==> config.mk <==
export PLATFORM = ihp-sg13g2
export DESIGN_NAME = circle_encoder
export DESIGN_NICKNAME = d
export VERILOG_FILES = /design/src/rtl/circle_encoder_pkg.sv /design/src/rtl/circle_encoder_isqrt_iter.sv /design/src/rtl/circle_encoder.sv
export SDC_FILE = /design/constraint.sdc
export NUM_CORES = 1
export LEC_CHECK = 0
export BUFFER_PORTS_ARGS = -buffer_cell sg13g2_buf_2
export CORE_ASPECT_RATIO = 1.2
export CORE_MARGIN = 22
export CORE_UTILIZATION = 45
export DETAILED_ROUTE_END_ITERATION = 12
export GPL_TIMING_DRIVEN = 0
export PLACE_DENSITY = 0.67
export RECOVER_POWER = 50
export SYNTH_ARGS = -nofsm -noshare
export SYNTH_HDL_FRONTEND = slang
export SYNTH_SLANG_ARGS = --single-unit
==> constraint.sdc <==
create_clock -name clk -period 5.3 [get_ports clk]
set_input_delay 0.265 -clock clk [delete_from_list [all_inputs] [get_ports clk]]
set_output_delay 0.265 -clock clk [all_outputs]
set_load 0.005 [all_outputs]
==> src/rtl/circle_encoder_pkg.sv <==
// Shared definitions for the circle encoder and its consumers.
package circle_encoder_pkg;

    // Controller state encoding
    typedef enum logic [2:0] {
        ST_IDLE   = 3'd0,
        ST_LOAD   = 3'd1,
        ST_ROOT_B = 3'd2,
        ST_ROOT_C = 3'd3,
        ST_OUT    = 3'd4
    } state_t;

    // {x, y, r} packing of an encoded anchor: r is N+1 bits at the bottom,
    // then y (N bits), then x (N bits) at the top.
    localparam int R_LSB = 0;

    function automatic int unsigned y_lsb(input int unsigned n);
        return n + 1;
    endfunction

    function automatic int unsigned x_lsb(input int unsigned n);
        return 2 * n + 1;
    endfunction

    // Largest range value representable in an N-bit magnitude
    function automatic int unsigned sat_limit(input int unsigned n);
        return (32'd1 << n) - 32'd1;
    endfunction

endpackage

==> src/rtl/circle_encoder_isqrt_iter.sv <==
// Bit-serial restoring integer square root, one result bit per clock.
// load captures the radicand, start clears the partial root and begins
// R iterations; done is asserted during the cycle whose edge produces the
// final bit, and root_next carries the finished root in that cycle.
// A new load/start may coincide with that final edge.
module isqrt_iter
    import circle_encoder_pkg::*;
#(
    parameter int R = 10,
    parameter int W = 2 * R
) (
    input  logic         clk,
    input  logic         rst,
    input  logic         load,
    input  logic         start,
    input  logic [W-1:0] radicand,
    output logic [R-1:0] root_next,
    output logic         done
);

    localparam int CW = (R > 1) ? $clog2(R) : 1;

    logic [W-1:0]  op;
    logic [R:0]    rem;
    logic [R-1:0]  root;
    logic [CW-1:0] cnt;
    logic          active;

    logic [R+2:0]  rem_shift;
    logic [R+2:0]  trial;
    logic [R+2:0]  diff;
    logic          ge;
    logic [R:0]    rem_next;

    // One restoring step: bring down two radicand bits, try 4*root+1
    always_comb begin
        rem_shift = {rem, op[W-1 -: 2]};
        trial     = {1'b0, root, 2'b01};
        diff      = rem_shift - trial;
        ge        = (rem_shift >= trial);
        rem_next  = (R + 1)'(ge ? diff : rem_shift);
        root_next = {root[R-2:0], ge};
        done      = active && (cnt == '0);
    end

    // Iteration registers; cnt is a down-counter to terminal count zero
    always_ff @(posedge clk) begin
        if (rst) begin
            op     <= '0;
            rem    <= '0;
            root   <= '0;
            cnt    <= '0;
            active <= 1'b0;
        end else begin
            if (load) begin
                op <= radicand;
            end else if (active) begin
                op <= op << 2;
            end

            if (start) begin
                rem    <= '0;
                root   <= '0;
                cnt    <= CW'(R - 1);
                active <= 1'b1;
            end else if (active) begin
                rem  <= rem_next;
                root <= root_next;
                if (cnt == '0) begin
                    active <= 1'b0;
                end else begin
                    cnt <= cnt - 1'b1;
                end
            end
        end
    end

endmodule

==> src/rtl/circle_encoder.sv <==
// Encodes a point as its integer distances to two anchors B and C.
// Both distances go through one shared serial square-root engine.
//
// state      | meaning
// -----------+---------------------------------------------------------
// ST_IDLE    | waiting for start (ignored while done is still high)
// ST_LOAD    | latch inputs, feed B distance^2 to the root engine
// ST_ROOT_B  | N+2 root iterations for B; last edge feeds C to engine
// ST_ROOT_C  | N+2 root iterations for C
// ST_OUT     | clip, register outputs, pulse done
module circle_encoder
    import circle_encoder_pkg::*;
#(
    parameter int N = 8
) (
    input  logic           clk,
    input  logic           rst,
    input  logic           start,
    input  logic [2*N-1:0] pt_input,
    input  logic [2*N-1:0] b_anchor,
    input  logic [2*N-1:0] c_anchor,
    output logic [3*N:0]   g_output,
    output logic [3*N:0]   e_output,
    output logic           busy,
    output logic           done,
    output logic [1:0]     sat
);

    localparam int RB    = N + 2;
    localparam int W     = 2 * N + 4;
    localparam int X_LSB = int'(x_lsb(N));
    localparam int Y_LSB = int'(y_lsb(N));
    localparam logic [N+1:0] LIM = (N + 2)'(sat_limit(N));

    state_t         state;
    logic [2*N-1:0] pt_reg;
    logic [2*N-1:0] b_reg;
    logic [2*N-1:0] c_reg;
    logic [N+1:0]   rb_raw;
    logic [N+1:0]   rc_raw;

    logic [2*N-1:0] p_sel;
    logic [2*N-1:0] a_sel;
    logic signed [N:0]     dx;
    logic signed [N:0]     dy;
    logic signed [2*N+1:0] dx_ext;
    logic signed [2*N+1:0] dy_ext;
    logic [2*N+1:0] sq_x;
    logic [2*N+1:0] sq_y;
    logic [2*N+2:0] sum;
    logic [W-1:0]   radicand;

    logic           eng_kick;
    logic           eng_done;
    logic [RB-1:0]  root_next;

    function automatic logic [N:0] clip_r(input logic [N+1:0] r);
        return (r > LIM) ? LIM[N:0] : r[N:0];
    endfunction

    // Squared distance: B comes straight off the ports in LOAD, C from the latched copy
    always_comb begin
        if (state == ST_LOAD) begin
            p_sel = pt_input;
            a_sel = b_anchor;
        end else begin
            p_sel = pt_reg;
            a_sel = c_reg;
        end
        dx       = $signed({p_sel[2*N-1], p_sel[2*N-1:N]}) - $signed({a_sel[2*N-1], a_sel[2*N-1:N]});
        dy       = $signed({p_sel[N-1], p_sel[N-1:0]}) - $signed({a_sel[N-1], a_sel[N-1:0]});
        dx_ext   = {{(N+1){dx[N]}}, dx};
        dy_ext   = {{(N+1){dy[N]}}, dy};
        sq_x     = $unsigned(dx_ext * dx_ext);
        sq_y     = $unsigned(dy_ext * dy_ext);
        sum      = {1'b0, sq_x} + {1'b0, sq_y};
        radicand = {1'b0, sum};
        eng_kick = (state == ST_LOAD) || ((state == ST_ROOT_B) && eng_done);
    end

    isqrt_iter #(
        .R (RB),
        .W (W)
    ) u_isqrt (
        .clk       (clk),
        .rst       (rst),
        .load      (eng_kick),
        .start     (eng_kick),
        .radicand  (radicand),
        .root_next (root_next),
        .done      (eng_done)
    );

    // Sequencing FSM with registered outputs
    always_ff @(posedge clk) begin
        if (rst) begin
            state    <= ST_IDLE;
            busy     <= 1'b0;
            done     <= 1'b0;
            sat      <= 2'b00;
            g_output <= '0;
            e_output <= '0;
            pt_reg   <= '0;
            b_reg    <= '0;
            c_reg    <= '0;
            rb_raw   <= '0;
            rc_raw   <= '0;
        end else begin
            done <= 1'b0;
            case (state)
                ST_IDLE: begin
                    if (start && !done) begin
                        state <= ST_LOAD;
                        busy  <= 1'b1;
                    end
                end
                ST_LOAD: begin
                    pt_reg <= pt_input;
                    b_reg  <= b_anchor;
                    c_reg  <= c_anchor;
                    state  <= ST_ROOT_B;
                end
                ST_ROOT_B: begin
                    if (eng_done) begin
                        rb_raw <= root_next;
                        state  <= ST_ROOT_C;
                    end
                end
                ST_ROOT_C: begin
                    if (eng_done) begin
                        rc_raw <= root_next;
                        state  <= ST_OUT;
                    end
                end
                ST_OUT: begin
                    g_output[X_LSB +: N]     <= b_reg[2*N-1:N];
                    g_output[Y_LSB +: N]     <= b_reg[N-1:0];
                    g_output[R_LSB +: N + 1] <= clip_r(rb_raw);
                    e_output[X_LSB +: N]     <= c_reg[2*N-1:N];
                    e_output[Y_LSB +: N]     <= c_reg[N-1:0];
                    e_output[R_LSB +: N + 1] <= clip_r(rc_raw);
                    sat   <= {(rc_raw > LIM), (rb_raw > LIM)};
                    done  <= 1'b1;
                    busy  <= 1'b0;
                    state <= ST_IDLE;
                end
                default: begin
                    state <= ST_IDLE;
                    busy  <= 1'b0;
                end
            endcase
        end
    end

endmodule

# Word level (Yosys, flattened, before mapping)
# Index checks and enable logic that the tools add are counted.
# totals
reg_bits,171
mem_bits_rw,0
mem_count,0
rom_bits,0
inputBits,51
latch_bits,0
# classes
multipliers,2
n_div,0
n_eq_ne,8
order_cmp,3
reduce_logical,16
add_sub_neg,5
bitwise,2
shifts,0
muxes,20
# ops
cell,n
two-way mux 19 bit,2
multiplier 9 x 9 -> 18 bit,2
two-way mux 16 bit,2
"> comparator 10 x 8 -> 1 bit, second input constant",2
adder 18 x 18 -> 19 bit,1
two-way mux 9 bit,2
subtractor 8 x 8 -> 9 bit,2
>= comparator 13 x 12 -> 1 bit,1
two-way mux 4 bit,3
one-hot mux 3 bit (4 select lines),1
two-way mux 11 bit,1
subtractor 11 bit,1
AND reduction 2 bit,5
two-way mux 3 bit,3
"inequality test 2 bit, second input constant",4
"== test 3 x 2 -> 1 bit, second input constant",2
two-way mux 1 bit,5
logical NOT 4 bit,1
"subtractor 4 x 1 -> 4 bit, second input constant",1
"== test 3 x 1 -> 1 bit, second input constant",1
"== test 3 bit, second input constant",1
logical AND 1 bit,3
logical NOT 3 bit,1
AND reduction 3 bit,1
7 further kinds,8

# Longest topological paths before layout
# Gate-level depths: netlist of the first run.
# logic_depth
depth_word,6
ltp_mapped,37

# Cells and area by module
# A second synthesis of the first run with hierarchy kept.
# hier_totals
hier_cells,2599
hier_area_um2,31819.1
# modules_own_cells
module,area_per_inst_um2,instances,seq_area_each_um2,cells_each
circle_encoder,26619.2,1,6025.6,2231
isqrt_iter,5200.0,1,2253.5,368

# Worst setup path before layout of the first run
# Ideal clock, no wire load.
# synth_path
path_kind,register to register
startpoint,reg state[0]
endpoint,reg u_isqrt.op[15]
t_required_ns,5.177
stages_incl_launch_ff,37
setup_slack_ns,1.143
arrival_time_ns,4.034
path_cell_list,dfrbpq_1 -> buf_8 -> nor2b_2 -> buf_8 -> buf_16 -> a22oi_1 -> a22oi_1 -> buf_4 -> a21o_1 -> buf_4 -> a221oi_1 -> buf_2 -> and3_2 -> buf_8 -> nand3b_1 -> nand3_1 -> nor2_2 -> buf_8 -> xnor2_1 -> xor2_1 -> xnor2_1 -> buf_1 -> o21ai_1 -> buf_1 -> a21oi_2 -> or4_1 -> a221oi_1 -> buf_2 -> nor2_1 -> nor4_2 -> xnor2_1 -> a221oi_1 -> o21ai_1 -> nand4_1 -> xnor2_1 -> a21oi_2 -> nor2_2
# synth_via
elab_chain_len,6
# synth_rtl
item,line,source
from (decl),circle_encoder.sv:35,state_t state;
from (signal assigned),circle_encoder.sv:97,state <= ST_IDLE;
from (signal assigned),circle_encoder.sv:113,state <= ST_LOAD;
from (signal assigned),circle_encoder.sv:121,state <= ST_ROOT_B;
== test 3 x 1 -> 1 bit,"circle_encoder.sv:63, circle_encoder.sv:78",
two-way mux 16 bit (on tied branches),--,
subtractor 8 x 8 -> 9 bit (on tied branches),"circle_encoder.sv:70, circle_encoder.sv:71",
multiplier 9 x 9 -> 18 bit (on tied branches),"circle_encoder.sv:74, circle_encoder.sv:75",
adder 18 x 18 -> 19 bit,circle_encoder.sv:76,"sum = {1'b0, sq_x} + {1'b0, sq_y};"
two-way mux 19 bit,circle_encoder_isqrt_iter.sv:55,if (load) begin
to (signal assigned),circle_encoder_isqrt_iter.sv:56,op <= radicand;
to (signal assigned),circle_encoder_isqrt_iter.sv:58,op <= op << 2;
to (decl),circle_encoder_isqrt_iter.sv:23,logic [W-1:0] op;
# Parallel ways exist; a longest one is shown, timed or not.
# A chain may end at the register's enable or synchronous reset.

# Final worst setup path of the first run
# layout_path
startpoint,reg state[2]
endpoint,reg u_isqrt.op[15]
# The elaborated chain is that of the path after synthesis.

==> summary.txt, run 1 <==
Run status
  – Run status: finished with violations
  – Violations in the final reports: fanout limit

STA
  – Clock skew: 28.9 ps
  – Final count of negative-setup-slack endpoints: 0
  – Period Utilization, post-route: 0.936
  – Number of slew-limit violations in the final report: 0
  – Shortest clock period the worst path allows after layout: 4960 ps
  – Worst slew margin: 0.827
  – Max-fanout violation count: 1
  – Worst-case hold slack: approximately 150 ps
  – Worst-margin pin slew: 434 ps
  – Peak clock frequency supported by timing: 201 MHz
  – Hold Violations, Final: 0

Critical path
  – Maximum fanout count along the critical path: 8
  – Master of the slowest instance on the critical path: sg13g2_xnor2_1
  – Crit path kind: flip-flop to flip-flop
  – Largest stage delay on the critical path: 270 ps
  – Count of cells along the worst register-to-register path: 40
  – Most common cell on crit path: sg13g2_buf_1
  – Type of element launching the critical path: flip-flop
  – Origin of the critical flop-to-flop path: state[2]
  – Endpoint of the most critical setup path: u_isqrt.op[15]
  – Critical Path End Type: flip-flop
  – Crit path launch: state[2]
  – Reg2reg setup slack: 340 ps
  – Required arrival time at the worst endpoint: ~5500 ps
  – Signal arrival time at the worst endpoint: slightly above 5000 ps
  – End of the worst register-to-register path: u_isqrt.op[15]

Drt
  – Routed vias/inst: between 6 and 7
  – WL final: 77,900 um
  – Number of remaining DRC errors: 0
  – Iter 0 DRT Violations: 1,332
  – Total number of vias: 18.7k
  – Mean routed wirelength per cell: 26.2 um
  – Final antenna-violating net count: 0
  – Number of search-and-repair iterations in the first detailed-routing pass: 5

Placement
  – HPWL after DPL: approximately 63,000 um
  – # port buffers: 96
  – Placed cell count: ~2.9k
  – Final GP Congestion: 0.508

Logic synthesis
  – Synthesized cell area: between 0.03 and 0.04 sq mm
  – Dominant cell type by area after synthesis: sg13g2_dfrbpq_1
  – Synthesized netlist cell count: 2,459
  – Synth warn: 1
  – Top-area cell type share of the netlist area: 0.273
  – Syn avg cell area: around 12 sq um
  – Biggest area contributors in the synthesized netlist: sg13g2_dfrbpq_1 (27%), sg13g2_nand2_1 (8.8%), sg13g2_a21oi_1 (8.1%)
  – Post-synthesis register bit count: 169
  – Sequential cell area fraction in the yosys report: 0.273
  – Synth unique cells: 42

Min path
  – Number of cells traversed by the worst hold path: 3
  – Class of the tightest hold or removal check: input port to flip-flop

Layout
  – Fin nets: 3,022
  – Layout Utilization: 0.543
  – Non-Filler Instances: 2,978
  – Post-synthesis to final-layout area growth: 20.0%
  – Number of diodes added for antenna fixing: 0
  – Number of fill cells in the layout: roughly 4k
  – Regs by FF count: e_output (24), g_output (24), u_isqrt.op (20)
  – Share of cells above drive strength 1: 0.0937

Floorplanning
  – Number of tap instances: 0
  – Core ar.: 0.0671 sq mm
  – Starting density of the core: 0.453
  – Count of standard-cell rows: 75
  – Total die area: approximately 0.092 sq mm
  – Ports placed on the boundary: 105
  – Width of the chip: 281 um
  – Die H: 329 um

Global routing
  – GRT overflow: 0
  – Number of antenna violations at the first check in global routing: 0
  – Global-route wire length before repair: 119,000 um
  – Total GRT Usage: 0.107
  – Pin count of the biggest net entering global routing: 17
  – Via count of the first global-routing pass: 17.4k

Clock tree
  – Deepest clock path buffer count: 3
  – Clock Root Buffer: sg13g2_buf_16
  – TritonCTS Sinks: 169
  – Insertion delay of the later-clocked pin in the worst-skew pair: 300 ps
  – Cts bufs inserted: 49
  – CTS H-tree depth: 5
  – CTS tree: done
  – Clock transition at the registers of the reported paths: 20 ps

Run
  – Maxcap violations: 0
==> cell type report <==
type	instances	area, sq um	share of cell area
flip-flops and latches	169	8280	0.227
plain buffers	297	2720	0.0747
multi-input cells	1944	19200	0.527
clock buffers	49	2220	0.0610
clock inverters	9	49.0	0.00134
tie cells	171	1240	0.0341
repair buffers	294	2460	0.0675
inverters	45	247	0.00677
==> logic make-up (layout without fill, tap and decap cells) <==
kind of cell           Yosys count  count (layout)  share of synthesized area
buffers and inverters          344             694                     0.0973
AO/OA/AOI/OAI                  613             613                      0.203
flip-flops                     169             169                      0.273
XOR/XNOR                       230             230                      0.110
AND/OR/NAND/NOR               1051            1051                      0.286
other                            2             171                   0.000478
multiplexers                    50              50                     0.0306
==> synth_stat cells <==
library cell     instances
sg13g2_nor3_2            1
sg13g2_nand2_1         367
sg13g2_nor4_1           24
sg13g2_and3_1           11
sg13g2_nand3_1          49
sg13g2_or3_1             6
sg13g2_and3_2            1
sg13g2_a22oi_1          66
sg13g2_inv_1            44
sg13g2_nand3b_1          9
sg13g2_nor2_2            2
sg13g2_mux2_2            1
sg13g2_a21oi_1         272
sg13g2_or2_1            30
sg13g2_o21ai_1         170
sg13g2_nor3_1           88
sg13g2_buf_16            1
sg13g2_mux4_1            1
sg13g2_a221oi_1         47
sg13g2_inv_2             1
sg13g2_xor2_1           68
sg13g2_and4_1            7
sg13g2_nor2b_1          61
sg13g2_buf_8            12
sg13g2_nand2_2           5
sg13g2_buf_4            28
sg13g2_or4_1             4
sg13g2_nand4_1          17
sg13g2_a21o_1           48
sg13g2_nand2b_1         55
sg13g2_tiehi             1
sg13g2_nor2b_2           2
sg13g2_a21oi_2          10
sg13g2_and2_1           51
sg13g2_buf_2            55
sg13g2_nor2_1          259
sg13g2_tielo             1
sg13g2_dfrbpq_1        169
sg13g2_nor4_2            2
sg13g2_mux2_1           48
sg13g2_buf_1           203
sg13g2_xnor2_1         162
==> layer usage <==
metal	routed length (um)	share of wire	GRT usage
Metal5	137	0.0018	0
Metal4	6840	0.088	0.00875
Metal2	40500	0.52	0.287
Metal3	30500	0.39	0.149
==> timing repair <==
action | in CTS | in global routing
setup buffers | 25 | 42
setup endpoints to repair | 6 | 4
endpoints found under the hold margin | 0 | 0
hold buffers | 0 | 0
resized for setup | 21 | 65
pin swaps | 13 | 55
==> through the flow <==
| stage | cell area (sq um) | worst slack [ps] | setup TNS [ps] |
|---|---|---|---|
| 2_1_floorplan | 31600 | 1140 | 0 |
| 3_3_place_gp | 32500 | 272 | 0 |
| 3_5_place_dp | 33400 | -558 | -1760 |
| 4_1_cts | 35900 | 25.4 | 0 |
| 5_1_grt | 36400 | -52.1 | -89.4 |
| 6_report | 36400 | 337 | 0 |
==> critical path, delay by kind of cell, from the launching register on <==
family	cells	cell delay (ps)
compound gates	11	1370
xor+xnor	3	600
buf+inv	16	1380
flops	1	180
simple gates	10	1260
==> cell usage in the layout (no fill, tap or decap), types with 68 or more instances in the layout <==
| cell | n |
|---|---|
| sg13g2_buf_1 | 406 |
| sg13g2_nand2_1 | 361 |
| sg13g2_a21oi_1 | 269 |
| sg13g2_nor2_1 | 254 |
| sg13g2_o21ai_1 | 170 |
| sg13g2_dfrbpq_1 | 169 |
| sg13g2_tiehi | 169 |
| sg13g2_xnor2_1 | 162 |
| sg13g2_buf_2 | 123 |
| sg13g2_nor3_1 | 85 |
| sg13g2_xor2_1 | 68 |
==> how the worst min path moves through the flow <==
stage	from	end	slack, ps
floorplan	rb_raw[8]	rb_raw[8]	270
global placement	b_reg[11]	g_output[20]	280
detailed placement	b_reg[11]	g_output[20]	280
CTS	c_anchor[13]	c_reg[13]	130
global route	c_anchor[3]	c_reg[3]	120
finish	c_anchor[3]	c_reg[3]	150
Power of run 1 is not shown: default switching activity piles up to over one toggle a cycle in this logic, so the estimate is an artifact.
==> inputs of run 2 (changes only) <==
--- a/config.mk
+++ b/config.mk
@@ -7,7 +7,7 @@
 export LEC_CHECK = 0
 export BUFFER_PORTS_ARGS = -buffer_cell sg13g2_buf_2
 export CORE_ASPECT_RATIO = 1.2
-export CORE_MARGIN = 22
+export CORE_MARGIN = 25
 export CORE_UTILIZATION = 45
 export DETAILED_ROUTE_END_ITERATION = 12
 export GPL_TIMING_DRIVEN = 0
==> constraint.sdc (replaced) <==
create_clock -name clk -period 5.32 [get_ports clk]
set_input_delay 0.266 -clock clk [delete_from_list [all_inputs] [get_ports clk]]
set_output_delay 0.266 -clock clk [all_outputs]
set_load 0.005 [all_outputs]
==> summary.txt, run 2 (same netlist as run 1, synthesis figures left out) <==
Critical path
  – Most common cell on crit path: sg13g2_buf_2
  – Crit path kind: flip-flop to flip-flop
  – Master of the slowest instance on the critical path: sg13g2_buf_1
  – Maximum fanout count along the critical path: 8
  – Reg2reg setup slack: 280 ps
  – Largest stage delay on the critical path: 220 ps
  – Critical Path End Type: flip-flop
  – Type of element launching the critical path: flip-flop
  – Required arrival time at the worst endpoint: 5480 ps
  – Signal arrival time at the worst endpoint: ~5200 ps

Placement
  – # port buffers: between 90 and 100
  – HPWL after DPL: roughly 63,000 um
  – Final GP Congestion: 0.501
  – Total cell area at the placement stage: roughly 0.033 sq mm
  – Pre-CTS setup slack: -513 ps

Clock tree
  – Deepest clock path buffer count: 3
  – CTS tree: done
  – Clock Root Buffer: sg13g2_buf_16
  – Insertion delay of the later-clocked pin in the worst-skew pair: approximately 300 ps
  – Cts bufs inserted: a little under 50
  – Count of hold-fix buffers inserted at cts: 0
  – CTS H-tree depth: 5
  – Clock transition at the registers of the reported paths: roughly 20 ps
  – TritonCTS Sinks: 169

STA
  – Hold Violations, Final: 0
  – Worst slew margin: 0.827
  – Max-fanout violation count: 1
  – Clock skew: roughly 23 ps
  – Number of slew-limit violations in the final report: 0
  – Final count of negative-setup-slack endpoints: 0
  – Shortest clock period the worst path allows after layout: around 5000 ps
  – Period Utilization, post-route: 0.947
  – Peak clock frequency supported by timing: about 200 MHz
  – Worst-margin pin slew: 434 ps
  – Crit path setup slack, layout: 281 ps
  – Worst-case hold slack: 153 ps

Floorplanning
  – Core ar.: 0.0662 sq mm
  – Ports placed on the boundary: 105
  – Starting density of the core: 0.459
  – Width of the chip: about 290 um
  – Number of tap instances: 0
  – Count of standard-cell rows: 74
  – Die H: 335 um
  – Total die area: a little under 0.1 sq mm

Drt
  – Total number of vias: 18.6k
  – Mean routed wirelength per cell: about 26 um
  – Routed vias/inst: 6.25
  – Metal4 layer wire length in the routed design: 7100 um
  – Iter 0 DRT Violations: 1,527
  – WL final: 78,500 um
  – Final antenna-violating net count: 0
  – Sum of routed wire segments on Metal2: between 40,000 and 50,000 um
  – Metal3 routed wirelength: slightly above 30,000 um
  – Number of remaining DRC errors: 0
  – Number of search-and-repair iterations in the first detailed-routing pass: 5

Layout
  – Most common cell after layout, fill and taps aside: sg13g2_buf_1
  – Fin nets: 3,020
  – Layout Utilization: 0.551
  – Summed area of non-filler cells in the final layout: 0.0364 sq mm
  – Regs by FF count: e_output (24), g_output (24), u_isqrt.op (20)
  – Most frequent cells in the layout: sg13g2_buf_1 (405), sg13g2_nand2_1 (363), sg13g2_a21oi_1 (268)
  – Share of cells above drive strength 1: 0.0931
  – Number of diodes added for antenna fixing: 0
  – Post-synthesis to final-layout area growth: 20.0%

Global routing
  – Number of antenna violations at the first check in global routing: 0
  – Global-route wire length before repair: roughly 120,000 um
  – Via count of the first global-routing pass: 17.5k
  – Pin count of the biggest net entering global routing: 17
  – GRT overflow: 0
  – Total GRT Usage: 0.105

Run status
  – Violations in the final reports: fanout limit
  – Run status: finished with violations

Run
  – Maxcap violations: 0

Min path
  – Class of the tightest hold or removal check: input port to flip-flop
==> run 2: cell count changes in the layout (fill, tap and decap cells not counted), moves of 2 or more <==
cell	previous run	this run
sg13g2_buf_2	123	119
sg13g2_buf_4	40	42
sg13g2_nand2_1	361	363
sg13g2_nand2_2	11	9
==> run 2: worst paths after layout <==
path / from / to / cells past startpoint
setup / recovery: state[1] / u_isqrt.op[16] / 37
hold / removal: c_anchor[9] / c_reg[9] / 3
setup reg to reg: state[1] / u_isqrt.op[16] / 37
hold reg to reg: b_reg[0] / g_output[9] / 2
==> run 2: routing by layer <==
metal / part of all wire / track usage
Metal3: 0.39 / 0.147
Metal4: 0.090 / 0.0110
Metal5: 0.00047 / 0
Metal2: 0.52 / 0.274
==> run 2: layout make-up <==
type,instances,area (sq um)
Clock buffer,49,2220
Sequential cell,169,8280
Buffer,296,2720
Fill cell,3958,29800
Timing Repair Buffer,293,2470
Clock inverter,9,49.0
Inverter,45,247
Tie cell,171,1240
Multi-Input combinational cell,1944,19200
==> run 2: worst max-delay path: cells and delay by family (launching register included) <==
kind | cells | cell delay, ps
muxes | 1 | 200
DFF | 1 | 170
AOI/OAI and AO/OA | 12 | 1510
buffers and inverters | 13 | 1670
and+or+nand+nor | 8 | 870
xor gates and xnor gates | 3 | 490
==> run 2: repair_timing <==
action	in CTS	in global routing
pin swaps	15	55
resized for setup	18	70
setup buffers	15	51
endpoints found under the setup margin	5	4
==> run 2: metrics by stage <==
stage               TNS [ps]  cells
finish                     0   2976
CTS                        0   2928
global placement           0   2724
detailed placement     -1550   2855
floorplan                  0   2628
global route           -87.1   2976
Power of run 2 is left out for the same reason.
==> inputs of run 3 (changes only) <==
==> constraint.sdc (replaced) <==
create_clock -name clk -period 5.32 [get_ports clk]
set_input_delay 0.532 -clock clk [delete_from_list [all_inputs] [get_ports clk]]
set_output_delay 0.532 -clock clk [all_outputs]
set_load 0.005 [all_outputs]
==> summary.txt, run 3 (same netlist as run 1, synthesis figures left out) <==
Layout
  – Regs by FF count: e_output (24), g_output (24), u_isqrt.op (20)
  – Post-synthesis to final-layout area growth: 20.0%
  – Number of diodes added for antenna fixing: 0
  – Number of fill cells in the layout: roughly 4.0k
  – Fin nets: 3,020
  – Most common cell after layout, fill and taps aside: sg13g2_buf_1
  – Share of cells above drive strength 1: 0.0927
  – Most frequent cells in the layout: sg13g2_buf_1 (406), sg13g2_nand2_1 (363), sg13g2_a21oi_1 (268)

Global routing
  – Pin count of the biggest net entering global routing: 17
  – Via count of the first global-routing pass: 17.5k
  – GRT overflow: 0
  – Total GRT Usage: 0.105
  – Global-route wire length before repair: 120,000 um
  – Number of antenna violations at the first check in global routing: 0

Critical path
  – Origin of the critical flop-to-flop path: state[1]
  – Signal arrival time at the worst endpoint: ~5200 ps
  – Master of the slowest instance on the critical path: sg13g2_buf_1
  – Count of cells along the worst register-to-register path: 37
  – End of the worst register-to-register path: u_isqrt.op[16]
  – Critical Path End Type: flip-flop
  – Crit path kind: flip-flop to flip-flop
  – Most common cell on crit path: sg13g2_buf_2
  – Maximum fanout count along the critical path: 8
  – Crit path launch: state[1]
  – Required arrival time at the worst endpoint: 5480 ps
  – Type of element launching the critical path: flip-flop
  – Largest stage delay on the critical path: between 200 and 250 ps
  – Reg2reg setup slack: 280 ps

Floorplanning
  – Die H: around 330 um
  – Number of tap instances: 0
  – Ports placed on the boundary: 105
  – Starting density of the core: 0.459
  – Core ar.: 0.0662 sq mm
  – Total die area: 0.0961 sq mm
  – Count of standard-cell rows: 74
  – Width of the chip: 287 um

Drt
  – WL final: roughly 78,000 um
  – Iter 0 DRT Violations: around 1.5k
  – Routed vias/inst: around 6.3
  – Total number of vias: 18.6k
  – Mean routed wirelength per cell: 26.4 um
  – Final antenna-violating net count: 0
  – Number of search-and-repair iterations in the first detailed-routing pass: 5
  – Number of remaining DRC errors: 0

STA
  – Worst-margin pin slew: 434 ps
  – Final count of negative-setup-slack endpoints: 0
  – Number of slew-limit violations in the final report: 0
  – Peak clock frequency supported by timing: between 150 and 200 MHz
  – Max-fanout violation count: 1
  – Period Utilization, post-route: 0.947
  – Shortest clock period the worst path allows after layout: roughly 5000 ps
  – Worst slew margin: 0.827
  – Summed negative setup slack over all endpoints: 0 ps
  – Clock skew: 23.5 ps
  – Hold Violations, Final: 0

Clock tree
  – Insertion delay of the later-clocked pin in the worst-skew pair: 300 ps
  – CTS tree: done
  – CTS H-tree depth: 5
  – Deepest clock path buffer count: 3
  – Cts bufs inserted: between 40 and 50
  – Clock Root Buffer: sg13g2_buf_16
  – TritonCTS Sinks: 169
  – Clock transition at the registers of the reported paths: 20 ps

Run status
  – Run status: finished with violations
  – Violations in the final reports: fanout limit

Min path
  – End point of the worst hold path: g_output[9]
  – Number of cells traversed by the worst hold path: 2
  – Class of the tightest hold or removal check: flip-flop to flip-flop
  – Hold path startpoint: b_reg[0]

Run
  – Maxcap violations: 0

Placement
  – Final GP Congestion: roughly 0.50
  – HPWL after DPL: 63,300 um
  – # port buffers: 96
[run 3: layer usage]
metal / track usage / routed length, um / vias up
Metal1: - / - / 9218
Metal2: 0.274 / 40800 / 8403
Metal3: 0.147 / 30600 / 993
Metal4: 0.0110 / 7060 / 10
Metal5: 0 / 37 / -
[run 3: stage by stage]
stage | hold slack (ps) | util | setup WS [ps] | instances | instance area [sq um]
finish | 291 | 0.550 | 281 | 2976 | 36400
global route | 272 | 0.550 | -54.4 | 2976 | 36400
CTS | 293 | 0.541 | 2.18 | 2928 | 35800
detailed placement | 286 | 0.505 | -513 | 2855 | 33400
global placement | 280 | 0.490 | 26.7 | 2724 | 32500
floorplan | 271 | - | 938 | 2628 | 31600
[run 3: timing repair]
action,CTS,global route
cloned,0,0
gates resized for setup,18,70
setup buffers,15,51
hold buffers,0,0
setup endpoints to repair,5,4
pin swaps,15,55
[run 3: layout make-up]
type / count / area, sq um / area share
clock buffer: 49 / 2220 / 0.0610
buffer: 296 / 2720 / 0.0747
timing repair buffer: 293 / 2470 / 0.0678
tie: 171 / 1240 / 0.0341
multi-input combinational: 1944 / 19200 / 0.527
clock inverter: 9 / 49.0 / 0.00134
sequential: 169 / 8280 / 0.227
inverter: 45 / 247 / 0.00677
[run 3: how the worst max path moves through the flow]
stage / to / slack, ps / depth (start not counted)
floorplan: u_isqrt.op[15] / 940 / 34
global placement: u_isqrt.op[15] / 30 / 32
detailed placement: u_isqrt.op[15] / -510 / 38
CTS: u_isqrt.op[15] / 2 / 37
global route: u_isqrt.op[15] / -50 / 39
finish: u_isqrt.op[16] / 280 / 37
[run 3: worst max-delay path, delay by kind of cell (launching register included)]
kind	cells	cell delay [ps]
AO/OA/AOI/OAI	12	1510
XOR/XNOR	3	490
buffers and inverters	13	1670
flip-flops	1	170
multiplexers	1	200
AND/OR/NAND/NOR	8	870
Power of run 3 is left out for the same reason.
